==> src/rtl/dpram_port_arbiter.sv <==
// dpram_port_arbiter: shares the A/B ports of a dual-port RAM among NREQ
// requesters. Each cycle it grants up to two requests round-robin (first to
// port A, second to port B), skips same-address hazards, and returns read
// data to the originating requester two cycles after the grant.
// Optional: define DPRAM_ARB_COLL_CNT_EN to add a saturating 16-bit
// conflict-cycle counter output coll_cnt.
module dpram_port_arbiter #(
  parameter int NREQ  = 4,
  parameter int DEPTH = 8,
  parameter int WIDTH = 8,
  localparam int AW   = $clog2(DEPTH),
  localparam int PW   = (NREQ > 1) ? $clog2(NREQ) : 1
) (
  input  logic                  clk,
  input  logic                  rst,
  input  logic [NREQ-1:0]       req,
  input  logic [NREQ-1:0]       we,
  input  logic [NREQ*AW-1:0]    addr,
  input  logic [NREQ*WIDTH-1:0] wdata,
  output logic [NREQ-1:0]       gnt,
  output logic [NREQ-1:0]       rvalid,
  output logic [NREQ*WIDTH-1:0] rdata,
  output logic                  w_en_a,
  output logic                  w_en_b,
  output logic [AW-1:0]         addr_a,
  output logic [AW-1:0]         addr_b,
  output logic [WIDTH-1:0]      data_in_a,
  output logic [WIDTH-1:0]      data_in_b,
  input  logic [WIDTH-1:0]      data_out_a,
  input  logic [WIDTH-1:0]      data_out_b
`ifdef DPRAM_ARB_COLL_CNT_EN
  ,
  output logic [15:0]           coll_cnt
`endif
);

  logic [PW-1:0] ptr;
  logic          found_a, found_b, skipped;
  logic [PW-1:0] idx_a, idx_b, cand;

  // Read tags: stage 1 travels with the port registers, stage 2 with data_out
  logic          t1a_v, t1b_v, t2a_v, t2b_v;
  logic [PW-1:0] t1a_i, t1b_i, t2a_i, t2b_i;

  function automatic logic [PW-1:0] next_idx(input logic [PW-1:0] idx);
    return (idx == PW'(NREQ - 1)) ? '0 : idx + 1'b1;
  endfunction

  // Round-robin scan from ptr: first request -> A, next non-conflicting -> B
  always_comb begin
    found_a = 1'b0;
    found_b = 1'b0;
    skipped = 1'b0;
    idx_a   = '0;
    idx_b   = '0;
    cand    = '0;
    for (int unsigned k = 0; k < NREQ; k++) begin
      cand = PW'((32'(ptr) + k) % NREQ);
      if (req[cand]) begin
        if (!found_a) begin
          found_a = 1'b1;
          idx_a   = cand;
        end else if (!found_b) begin
          // Read/read to the same word is harmless; anything with a write is not
          if ((addr[cand*AW +: AW] == addr[idx_a*AW +: AW]) && (we[cand] || we[idx_a]))
            skipped = 1'b1;
          else begin
            found_b = 1'b1;
            idx_b   = cand;
          end
        end
      end
    end
  end

  // Grant vector, forced low while reset is asserted
  always_comb begin
    gnt = '0;
    if (!rst) begin
      if (found_a) gnt[idx_a] = 1'b1;
      if (found_b) gnt[idx_b] = 1'b1;
    end
  end

  // Pointer, registered RAM port signals and read-tag pipeline
  always_ff @(posedge clk or posedge rst) begin
    if (rst) begin
      ptr       <= '0;
      w_en_a    <= 1'b0;
      w_en_b    <= 1'b0;
      addr_a    <= '0;
      addr_b    <= '0;
      data_in_a <= '0;
      data_in_b <= '0;
      t1a_v     <= 1'b0;
      t1b_v     <= 1'b0;
      t2a_v     <= 1'b0;
      t2b_v     <= 1'b0;
      t1a_i     <= '0;
      t1b_i     <= '0;
      t2a_i     <= '0;
      t2b_i     <= '0;
    end else begin
      if (found_b)      ptr <= next_idx(idx_b);
      else if (found_a) ptr <= next_idx(idx_a);

      w_en_a <= found_a & we[idx_a];
      w_en_b <= found_b & we[idx_b];
      if (found_a) begin
        addr_a    <= addr[idx_a*AW +: AW];
        data_in_a <= wdata[idx_a*WIDTH +: WIDTH];
      end
      if (found_b) begin
        addr_b    <= addr[idx_b*AW +: AW];
        data_in_b <= wdata[idx_b*WIDTH +: WIDTH];
      end

      t1a_v <= found_a & ~we[idx_a];
      t1b_v <= found_b & ~we[idx_b];
      t1a_i <= idx_a;
      t1b_i <= idx_b;
      t2a_v <= t1a_v;
      t2b_v <= t1b_v;
      t2a_i <= t1a_i;
      t2b_i <= t1b_i;
    end
  end

  // Route RAM read data back to the requester that owns each port's tag
  always_comb begin
    rvalid = '0;
    rdata  = '0;
    if (t2a_v) begin
      rvalid[t2a_i]                = 1'b1;
      rdata[t2a_i*WIDTH +: WIDTH]  = data_out_a;
    end
    if (t2b_v) begin
      rvalid[t2b_i]                = 1'b1;
      rdata[t2b_i*WIDTH +: WIDTH]  = data_out_b;
    end
  end

`ifdef DPRAM_ARB_COLL_CNT_EN
  // Saturating count of cycles in which a request was held off by a conflict
  always_ff @(posedge clk or posedge rst) begin
    if (rst)
      coll_cnt <= '0;
    else if (skipped && (coll_cnt != '1))
      coll_cnt <= coll_cnt + 16'd1;
  end
`endif

endmodule

==> config.mk <==
export PLATFORM = asap7
export DESIGN_NAME = dpram_port_arbiter
export DESIGN_NICKNAME = d
export VERILOG_FILES = /design/src/rtl/dpram_port_arbiter.sv
export SDC_FILE = /design/constraint.sdc
export NUM_CORES = 1
export LEC_CHECK = 0
export ABC_AREA = 1
export BUFFER_PORTS_ARGS = -buffer_cell BUFx3_ASAP7_75t_R
export CORE_MARGIN = 0.75
export CORE_UTILIZATION = 50
export CORNER = TC
export CTS_CLUSTER_SIZE = 16
export DETAILED_ROUTE_END_ITERATION = 6
export PLACE_DENSITY = 0.76
export SLEW_MARGIN = 30
export SYNTH_ARGS = -nofsm -noshare
export SYNTH_HDL_FRONTEND = slang
export SYNTH_SLANG_ARGS = --single-unit
==> constraint.sdc <==
# times in ps, capacitances in fF
create_clock -name clk -period 1780 [get_ports clk]
set_input_delay 534 -clock clk [delete_from_list [all_inputs] [get_ports clk]]
set_output_delay 534 -clock clk [all_outputs]
set_load 5 [all_outputs]
# After elaboration in Yosys (flattened, before gate mapping)
# Index checks and enable logic that the tools add are counted.
[totals]
regBits = 38
latchBits = 0
ramBits = 0
rom_bits = 0
inputBits = 70
wordCells = 162
mem_count = 0
[classes]
add_sub_neg = 7
multipliers = 8
n_div = 0
order_cmp = 15
n_eq_ne = 5
n_shift = 14
muxes = 78
bitwise_logic = 9
reduce_logical = 11
[op_table]
columns = ["op", "count"]
rows = [
  ["12-bit by 5-bit indexed part select with 3-bit output", 8],
  ["5-bit negation with 34-bit output", 2],
  ["8-bit by 34-bit variable shift with 32-bit output, first input constant", 2],
  ["8-bit by 34-bit indexed part select with 32-bit output", 2],
  ["32-bit 2-to-1 mux", 2],
  ["32-bit by 6-bit indexed part select with 8-bit output", 2],
  ["2-bit 2-to-1 mux", 22],
  ["2-bit by 3-bit < comparator with 1-bit output, second input constant", 11],
  ["32-bit bitwise AND", 1],
  ["32-bit bitwise mux", 1],
  ["2-bit by 2-bit multiplier with 4-bit output, second input constant", 8],
  ["1-bit 2-to-1 mux", 31],
  ["1-bit binary-select mux with 2-bit select", 12],
  ["4-bit 2-to-1 mux", 6],
  ["3-bit == test", 3],
  ["1-bit demux with 2-bit select", 4],
  ["2-bit by 1-bit greater-or-equal comparator with 1-bit output, second input constant", 4],
  ["4-bit OR", 2],
  ["1-bit logical AND", 7],
  ["2-bit by 1-bit adder with 2-bit output, second input constant", 3],
  ["2-bit adder, second input constant", 2],
  ["1-bit bitwise AND", 4],
  ["2-bit == test, second input constant", 2],
  ["1-bit logical OR", 3],
  ["other kinds (2)", 3],
]

# Logic depth before layout (Yosys ltp)
# Gate-level depths: netlist of run 1.
[logic_depth]
ltp_word = 25
depth_mapped = 22
depth_no_buf = 20

# Least setup slack after synthesis of run 1
# OpenSTA, ideal clock, no wires.
[synth_path]
kind = "input to output"
start = "input port req[3]"
end = "output port gnt[0]"
arrival_time_ps = 979.4
required_ps = 1246.0
slack_ps = 266.6
path_stages = 18
path_buffers = 2
cell_sequence = "NAND2x1 -> AOI21x1 -> NOR2x2 -> NAND3x2 -> AOI21x1 -> BUFx6f -> NAND2x2 -> INVx1 -> NOR2x1 -> OAI21x1 -> NAND2x1 -> NAND2x1 -> OAI21x1 -> NAND2x1 -> NAND3x1 -> BUFx3 -> NOR2x1 -> OA21x2"
[synth_between]
elab_chain_len = 25
[synth_lines]
columns = ["item", "line_no", "text"]
rows = [
  ["start, declared", "16", "input logic [NREQ-1:0] req,"],
  ["1-bit binary-select mux with 2-bit select", "59", "if (req[cand]) begin"],
  ["1-bit 2-to-1 mux (not written as such)", "59", ""],
  ["2-bit 2-to-1 mux", "59", ""],
  ["2-bit by 2-bit multiplier with 4-bit output / 1-bit binary-select mux with 2-bit select (equally long branches)", "65", "if ((addr[cand*AW +: AW] == addr[idx_a*AW +: AW]) && (we[cand] || we[idx_a]))"],
  ["12-bit by 5-bit indexed part select with 3-bit output / 1-bit 2-to-1 mux (equally long branches)", "65", ""],
  ["3-bit == test / 1-bit logical OR (equally long branches)", "65", ""],
  ["1-bit logical AND", "65", ""],
  ["2-bit 2-to-1 mux", "65", ""],
  ["[... 9 more ...]", "-", ""],
  ["2-bit 2-to-1 mux", "59", ""],
  ["2-bit by 3-bit < comparator with 1-bit output (not written as such) / 2-bit by 1-bit greater-or-equal comparator with 1-bit output (equally long branches)", "81", "if (found_b) gnt[idx_b] = 1'b1;"],
  ["1-bit logical AND (not written as such)", "81", ""],
  ["1-bit 2-to-1 mux (not written as such)", "81", ""],
  ["1-bit demux with 2-bit select", "81", ""],
  ["4-bit OR (no source line)", "-", ""],
  ["4-bit 2-to-1 mux (*)", "81", ""],
  ["4-bit 2-to-1 mux (*)", "79", "if (!rst) begin"],
  ["end, declared", "20", "output logic [NREQ-1:0] gnt,"],
]
# Every way passes the cells marked *; elsewhere a longest branch is shown, timed or not. The select of a mux whose other input is x is not followed.

# Final worst setup path of run 1
[layout_path]
start = "input port req[3]"
end = "output port gnt[2]"
# Same word-level chain as after synthesis.

==> flow_metrics.py, run 1 <==
metrics = {
    "routing": {
        "drt_iter0_drc": 136,
        "vias": 6513,
        "postRouteAntennaNets": 0,
        "wl_per_cell_um": 2.14,
        "routed.top_layer": "M5",
        "wl_m4_um": 201,
        "vias_per_cell": 7.47,
        "drc": 0,
        "wl_mm": 1.86,
        "drt-m2-wl_um": 581,
        "dr_wl_m3_um": 967,
        "drt-pass1-iter-count": 4,
    },
    "yosys": {
        "postSynthCellCount": 639,
        "netlist_area_um2": 72.4,
        "synth-seq-cells": 38,
        "syn_area_per_cell_um2": 0.113,
        "ys_seq_area_share_pct": 19.9,
        "yosysWarnings": 1,
        "ys_types": 34,
    },
    "place": {
        "placed_cell_area_um2": 85.4,
        "gp_congestion": 0.588,
        "dpl.hpwl_mm": 1.48,
        "place_ws_ps": 104,
        "io_buffers": 133,
    },
    "finish": {
        "fill_cells": 822,
        "fin_area_um2": 86.3,
        "layout_commonest_cell": "BUFx3",
        "layout-drive-gt1-share_pct": 28.2,
        "syn2layout_area_growth_pct": 19.2,
        "layout.nets": 853,
        "num_antenna_cells": 0,
        "layout_common_cells": "140 x BUFx3, 96 x INVx1, 85 x NOR2x1",
    },
    "setup_path": {
        "worst_setup_path_start_kind": "input port",
        "worst-path-max-fanout": 16,
        "cp-end-kind": "output pin",
        "crit_arrival_ps": 1153,
        "critPathRequiredTime_ps": 1246,
        "critPathKind": "in -> out",
    },
    "clock_network": {
        "clock-sinks": 38,
        "clkTransAtPathRegs_ps": 22,
        "hold_buffers": 0,
        "clk_latency_ps": 56,
        "clockRootBuffer": "BUFx4",
        "cts.path.max_buffers": 2,
        "h-tree-depth": 2,
        "post-cts-setup-buffers": 0,
        "cts_tree": "built",
        "cts_buffers": 5,
        "post_cts_resized": 0,
    },
    "die": {
        "die_w_um": 13.5,
        "rows": 44,
        "die_h_um": 13.5,
        "start_util_pct": 50.9,
        "core_um2": 142,
        "ioPinCount": 134,
        "die-area_um2": 183,
    },
    "grt": {
        "grt_max_degree": 43,
        "grt_usage_pct": 12.4,
        "grt_pass1_wl_mm": 2.91,
        "first_global_vias": 6187,
        "grt_overflow_total": 0,
    },
    "hold_path": {
        "hp-class": "reg -> reg",
    },
    "timing": {
        "post-route-period-util_pct": 94.8,
        "clock_skew_ps": 3.43,
        "setup_viol": 0,
        "min_period_ps": 1687,
        "setup_ws_ps": 92.5,
        "fmaxAchievable_mhz": 593,
        "worst_slew_pin_slew_ps": 219,
        "rsz0062_at_grt": "no",
        "hold_viol": 0,
        "slew_viol_final": 0,
        "relSlewSlack_pct": 31.4,
        "tns_ps": 0,
    },
    "status": {
        "status": "finished, final reports clean",
    },
    "flow_run": {
        "cap_viol_max_count": 0,
    },
}
## kinds of logic after synthesis
group	Yosys count	share of synthesized area, %
buffers and inverters	140	11.0
other	1	0.0604
AO/OA/AOI/OAI	251	40.5
XOR/XNOR	7	1.55
flip-flops	38	19.9
AND/OR/NAND/NOR	202	27.1
## worst max-delay path, cell delays in order
cell and delay (ps):
BUFx3 16, INVx1 10, NOR2x1 15, OAI21x1 47
NAND2x2 25, NOR3x1 64, AOI21x1 89, NAND2x1 42
INVx1 16, NOR2x1 23, OAI21x1 15, NAND2x1 14
NOR2x1 14, AOI21x1 29, AOI21x1 17, AOI21x1 50
NOR2x2 64, OA21x2 38, BUFx3 24
## routing by layer
layer  GRT usage [%]  vias to the layer above
M6                 0                        0
M2              26.2                     3455
M7                 0                        -
M3              27.5                      510
M5              4.20                        0
M1                 -                     2424
M4              2.04                      124
## cells in the mapped netlist
cell type	number	area share, %
OR2x2	8	0.97
BUFx3	2	0.24
XOR2x2	4	0.89
NAND2x2	4	0.81
INVx2	3	0.24
AO22x1	28	5.1
AOI22x1	12	2.4
NAND3x2	2	0.81
NOR3x1	7	1.5
BUFx4f	1	0.16
AOI221x1	2	0.56
XNOR2x2	3	0.66
NOR2x1	85	10
BUFx2	30	3.0
NOR2x2	3	0.60
INVx4	1	0.12
OR3x1	6	0.72
AND2x2	13	1.6
BUFx6f	7	1.4
DFFASRHQNx1	38	20
AOI21x1	54	8.7
AO32x1	34	5.5
AND3x1	6	0.72
AO21x1	27	3.3
OR4x1	1	0.14
NAND3x1	8	1.8
TIEHIx1	1	0.060
AO31x2	2	0.64
INVx1	96	5.8
OAI21x1	59	9.5
NAND2x1	59	7.1
OA21x2	30	4.2
OAI22x1	1	0.20
AO221x1	2	0.40
## state kept, by name, indices dropped and copies added, names as in the netlist
signal     count
addr_a         3
addr_b         3
data_in_a      8
data_in_b      8
ptr            2
t1a_i          2
t1a_v          1
t1b_i          2
t1b_v          1
t2a_i          2
t2a_v          1
t2b_i          2
t2b_v          1
w_en_a         1
w_en_b         1
## stage by stage
step / cells / util, % / hold WS (ps)
after floorplan: 676 / - / 46.6
after global placement: 864 / 59.9 / 47.2
after detailed placement: 864 / 59.9 / 47.7
after CTS: 872 / 60.6 / 47.2
after global routing: 872 / 60.6 / 48.5
final: 872 / 60.6 / 46.6
## path summary, 6_finish.rpt
kind / startpoint / to / slack (ps) / cells past startpoint
min reg2reg: t1b_v / t2b_v / 47 / 1
min in group asynchronous: rst / data_in_a[7] / 516 / 3
max reg2reg: ptr[0] / data_in_b[6] / 900 / 20
min: t1b_v / t2b_v / 47 / 1
max in group asynchronous: rst / ptr[1] / 1234 / 3
max: req[3] / gnt[2] / 93 / 19
## final cells by class
cell class	instances	area, µm²	area share [%]
Clock buffer	8	0.962	1.11
Inverter	100	4.46	5.17
Multi-Input combinational cell	460	50.0	57.9
Sequential cell	38	14.4	16.7
Tap cell	88	2.57	2.97
Tie cell	38	1.66	1.93
Timing Repair Buffer	140	12.2	14.2
Power of run 1 is not shown: default switching activity piles up to over one toggle a cycle in this logic, so the estimate is an artifact.
==> inputs of run 2 (changes only) <==
BUFFER_PORTS_ARGS = unset   (was -buffer_cell BUFx3_ASAP7_75t_R)
CORE_MARGIN = 3   (was 0.75)
DONT_BUFFER_PORTS = 1   (was unset)
PLACE_DENSITY = 0.68   (was 0.76)
==> flow_metrics.py, run 2 (synthesized netlist as in run 1, its figures left out) <==
metrics = {
    "status": {
        "status": "finished, final reports clean",
    },
    "routing": {
        "vias": 5837,
        "vias_per_cell": 7.90,
        "wl_per_cell_um": 2.75,
        "drt-pass1-iter-count": 4,
        "wl_mm": 2.03,
        "drc": 0,
        "drt_iter0_drc": 97,
        "postRouteAntennaNets": 0,
    },
    "clock_network": {
        "hold_buffers": 0,
        "clock-sinks": 38,
        "cts.path.max_buffers": 2,
        "cts_buffers": 5,
        "clk_latency_ps": 56,
        "cts_tree": "built",
        "h-tree-depth": 2,
        "post_cts_resized": 0,
        "clkTransAtPathRegs_ps": 25,
        "clockRootBuffer": "BUFx4",
        "post-cts-setup-buffers": 0,
    },
    "timing": {
        "post-route-period-util_pct": 93.9,
        "whs_ps": 43.0,
        "tns_ps": 0,
        "setup_viol": 0,
        "slew_viol_final": 0,
        "min_period_ps": 1671,
        "relSlewSlack_pct": 44.0,
        "setup_ws_ps": 109,
        "fmaxAchievable_mhz": 598,
        "hold_viol": 0,
        "clock_skew_ps": 3.81,
        "rsz0062_at_grt": "no",
        "worst_slew_pin_slew_ps": 179,
    },
    "hold_path": {
        "hp-class": "reg -> reg",
        "hp-start": "t1a_i[1]",
        "min_path_cells": 1,
    },
    "die": {
        "core_um2": 139,
        "ioPinCount": 134,
        "die-area_um2": 325,
        "rows": 43,
        "die_h_um": 18.0,
        "start_util_pct": 52.0,
        "die_w_um": 18.0,
    },
    "finish": {
        "layout_common_cells": "96 x INVx1, 85 x NOR2x1, 59 x OAI21x1, 59 x NAND2x1, 54 x AOI21x1",
        "syn2layout_area_growth_pct": 3.16,
        "layout-drive-gt1-share_pct": 13.8,
        "top_regs": "data_in_a (8), data_in_b (8)",
        "num_antenna_cells": 0,
        "layout_commonest_cell": "INVx1",
        "layout.nets": 722,
    },
    "grt": {
        "grt_usage_pct": 7.26,
        "first_global_vias": 5325,
        "grt_overflow_total": 0,
        "grt_pass1_wl_mm": 3.02,
        "grt_max_degree": 43,
    },
    "setup_path": {
        "worst_setup_path_start_kind": "input port",
        "reg2reg_from": "ptr[0]",
        "critPathKind": "in -> out",
        "worst-path-max-fanout": 16,
        "critPathRequiredTime_ps": 1246,
        "crit_start": "req[3]",
        "ff2ff_path_depth": 20,
        "cp-end-kind": "output pin",
        "crit_arrival_ps": 1137,
    },
    "flow_run": {
        "cap_viol_max_count": 0,
    },
    "place": {
        "io_buffers": 0,
        "place_ws_ps": 114,
        "gp_congestion": 0.570,
        "dpl.hpwl_mm": 1.67,
    },
}
[run 2: path summary, 6_finish.rpt]
check / endpoint / slack [ps]
hold / removal: t2a_i[1] / 43
setup reg to reg: addr_b[0] / 927
setup / recovery: gnt[3] / 109
hold reg to reg: t2a_i[1] / 43
min in group asynchronous: data_in_a[7] / 498
max in group asynchronous: ptr[1] / 1251
[run 2: worst max-delay path: stages]
cell	delay, ps
INVx1	6
NOR2x1	15
OAI21x1	34
NAND2x2	35
NOR3x1	60
AOI21x1	110
NAND2x1	30
INVx1	19
NOR2x1	22
OA21x2	30
OAI21x1	14
OAI21x1	19
OAI21x1	16
BUFx3	38
OAI21x1	23
NOR2x1	67
OA21x2	55
[run 2: metal layers]
layer | vias up | global-route usage, % | routed length, µm
M2 | 3059 | 13.8 | 589
M1 | 2162 | - | -
M5 | 2 | 4.61 | 230
M7 | - | 0 | 0
M3 | 472 | 14.6 | 943
M6 | 0 | 0 | 0
M4 | 142 | 2.56 | 266
[run 2: area by class of cell]
class,count,area [µm²]
clock buffers,5,0.510
clock inverters,3,0.248
fillers,788,64.5
inverters,100,4.46
multi-input cells,460,50.0
flip-flops and latches,38,14.4
well taps,86,2.51
tie cells,38,1.66
repair buffers,9,0.904
[run 2: through the flow]
step	utilization, %	area [µm²]	instances
global placement	52.9	73.7	729
finish	53.7	74.7	739
global route	53.7	74.7	739
detailed placement	52.9	73.7	729
CTS	53.5	74.4	737
floorplan	-	74.1	676
Power of run 2 is left out for the same reason.
==> inputs of run 3 (changes only) <==
CELL_PAD_IN_SITES_DETAIL_PLACEMENT = 0   (was unset)
CELL_PAD_IN_SITES_GLOBAL_PLACEMENT = 2   (was unset)
CORE_UTILIZATION = 42   (was 50)
PLACE_DENSITY = unset   (was 0.68)
PLACE_DENSITY_LB_ADDON = 0.1   (was unset)
==> flow_metrics.py, run 3 (synthesized netlist as in run 1, its figures left out) <==
metrics = {
    "status": {
        "status": "finished, final reports clean",
    },
    "timing": {
        "clock_skew_ps": 3.55,
        "tns_ps": 0,
        "fmaxAchievable_mhz": 608,
        "setup_viol": 0,
        "relSlewSlack_pct": 44.6,
        "min_period_ps": 1644,
        "hold_viol": 0,
        "slew_viol_final": 0,
        "worst_slew_pin_slew_ps": 177,
        "rsz0062_at_grt": "no",
        "post-route-period-util_pct": 92.4,
    },
    "setup_path": {
        "crit_path_frequent_cell": "AOI21x1",
        "crit_arrival_ps": 1110,
        "crit_start": "req[3]",
        "cpLargestDelayFamily": "compound AO/OA/AOI/OAI gates",
        "cp-end-kind": "output pin",
        "reg2reg_from": "ptr[0]",
        "critPathKind": "in -> out",
        "cp_cell_sequence": "NAND2x1 > AOI21x1 > NOR2x2 > NAND3x2 > AOI21x1 > NAND2x1 > INVx1 > NOR2x1 > OAI21x1 > NAND2x1 > NOR2x1 > AOI21x1 > AOI21x1 > AOI21x1 > NOR2x2 > OA21x2",
        "critPathBufInv": 1,
        "worst_setup_path_start_kind": "input port",
        "crit_slowest_cell": "AOI21x1",
        "cpPeakStageDelay_ps": 84,
        "critPathRequiredTime_ps": 1246,
        "worst-path-max-fanout": 16,
    },
    "die": {
        "core_um2": 166,
        "die_h_um": 19.1,
        "die-area_um2": 366,
        "die_w_um": 19.1,
        "rows": 47,
        "ioPinCount": 134,
        "start_util_pct": 43.7,
    },
    "finish": {
        "fin_area_um2": 75.2,
        "register_area_um2": 14.4,
        "stdcell_count": 749,
        "num_antenna_cells": 0,
        "layout_commonest_cell": "INVx1",
        "fin_util_pct": 45.3,
        "top_regs": "data_in_a (8), data_in_b (8)",
        "syn2layout_area_growth_pct": 3.83,
        "multi_input_area_um2": 50.0,
        "layout-drive-gt1-share_pct": 14.0,
        "layout.nets": 724,
        "layout_common_cells": "96 x INVx1, 85 x NOR2x1, 59 x OAI21x1, 59 x NAND2x1, 54 x AOI21x1",
        "fill_cells": 996,
    },
    "routing": {
        "wl_per_cell_um": 3.05,
        "wl_mm": 2.28,
        "drt-m2-wl_um": 703,
        "drc": 0,
        "wl_m4_um": 218,
        "dr_wl_m3_mm": 1.12,
        "drt-pass1-iter-count": 4,
        "postRouteAntennaNets": 0,
        "vias": 6002,
        "vias_per_cell": 8.01,
        "drt_iter0_drc": 107,
    },
    "clock_network": {
        "hold_buffers": 0,
        "clockRootBuffer": "BUFx4",
        "clkTransAtPathRegs_ps": 24,
        "cts_buffers": 5,
        "post-cts-setup-buffers": 0,
        "h-tree-depth": 2,
        "cts_tree": "built",
        "clk_latency_ps": 56,
        "cts.path.max_buffers": 2,
        "clock-sinks": 38,
        "post_cts_resized": 0,
    },
    "grt": {
        "grt_overflow_total": 0,
        "grt_pass1_wl_mm": 3.31,
        "grt_max_degree": 41,
        "grt_usage_pct": 7.25,
        "first_global_vias": 5388,
    },
    "place": {
        "placed_cell_area_um2": 74.1,
        "io_buffers": 0,
        "dpl.hpwl_mm": 1.82,
        "gp_congestion": 0.595,
        "place_inst": 739,
    },
    "hold_path": {
        "hp-start": "t1a_i[1]",
        "hp-class": "reg -> reg",
    },
    "flow_run": {
        "cap_viol_max_count": 0,
    },
}
run 3: cell count changes in the layout (fill, tap and decap cells not counted):
cell and delta:
INVx5 -1, BUFx8 +1, BUFx3 +2
run 3: final timing paths:
check	endpoint	slack, ps	cells past startpoint
hold / removal	t2a_i[1]	43	1
setup reg to reg	ptr[1]	946	18
setup / recovery	gnt[2]	136	16
max in group asynchronous	t1b_v	1180	2
min in group asynchronous	data_in_a[3]	495	1
hold reg to reg	t2a_i[1]	43	1
run 3: area by class of cell:
cell class                      instances  area share, %
Inverter                              100           5.93
Timing Repair Buffer                   11           1.43
Multi-Input combinational cell        460           66.5
Tap cell                               94           3.64
Sequential cell                        38           19.2
Clock inverter                          2          0.194
Tie cell                               38           2.21
Clock buffer                            6          0.911
run 3: worst register-to-register path, delay by kind of cell (launching register included):
kind	cells	stage delay [ps]
AOI/OAI and AO/OA	6	245
buffers and inverters	3	193
DFF	1	58
and+or+nand+nor	9	332
run 3: stage by stage:
| step | hold WS [ps] | setup slack (ps) |
|---|---|---|
| after CTS | 43.1 | 144 |
| after detailed placement | 47.0 | 143 |
| after global routing | 44.1 | 110 |
| after global placement | 47.0 | 151 |
| after floorplan | 46.6 | 267 |
| final | 42.6 | 136 |
run 3: metal layers:
metal  vias to the layer above  share of wire (%)  track usage, %
M1                        2166                  -               -
M2                        3242                 31            13.5
M3                         442                 49            15.4
M4                         150                9.5            2.08
M5                           2                 10            4.20
M6                           0                  0               0
M7                           -                  0               0
Power of run 3 is left out for the same reason.
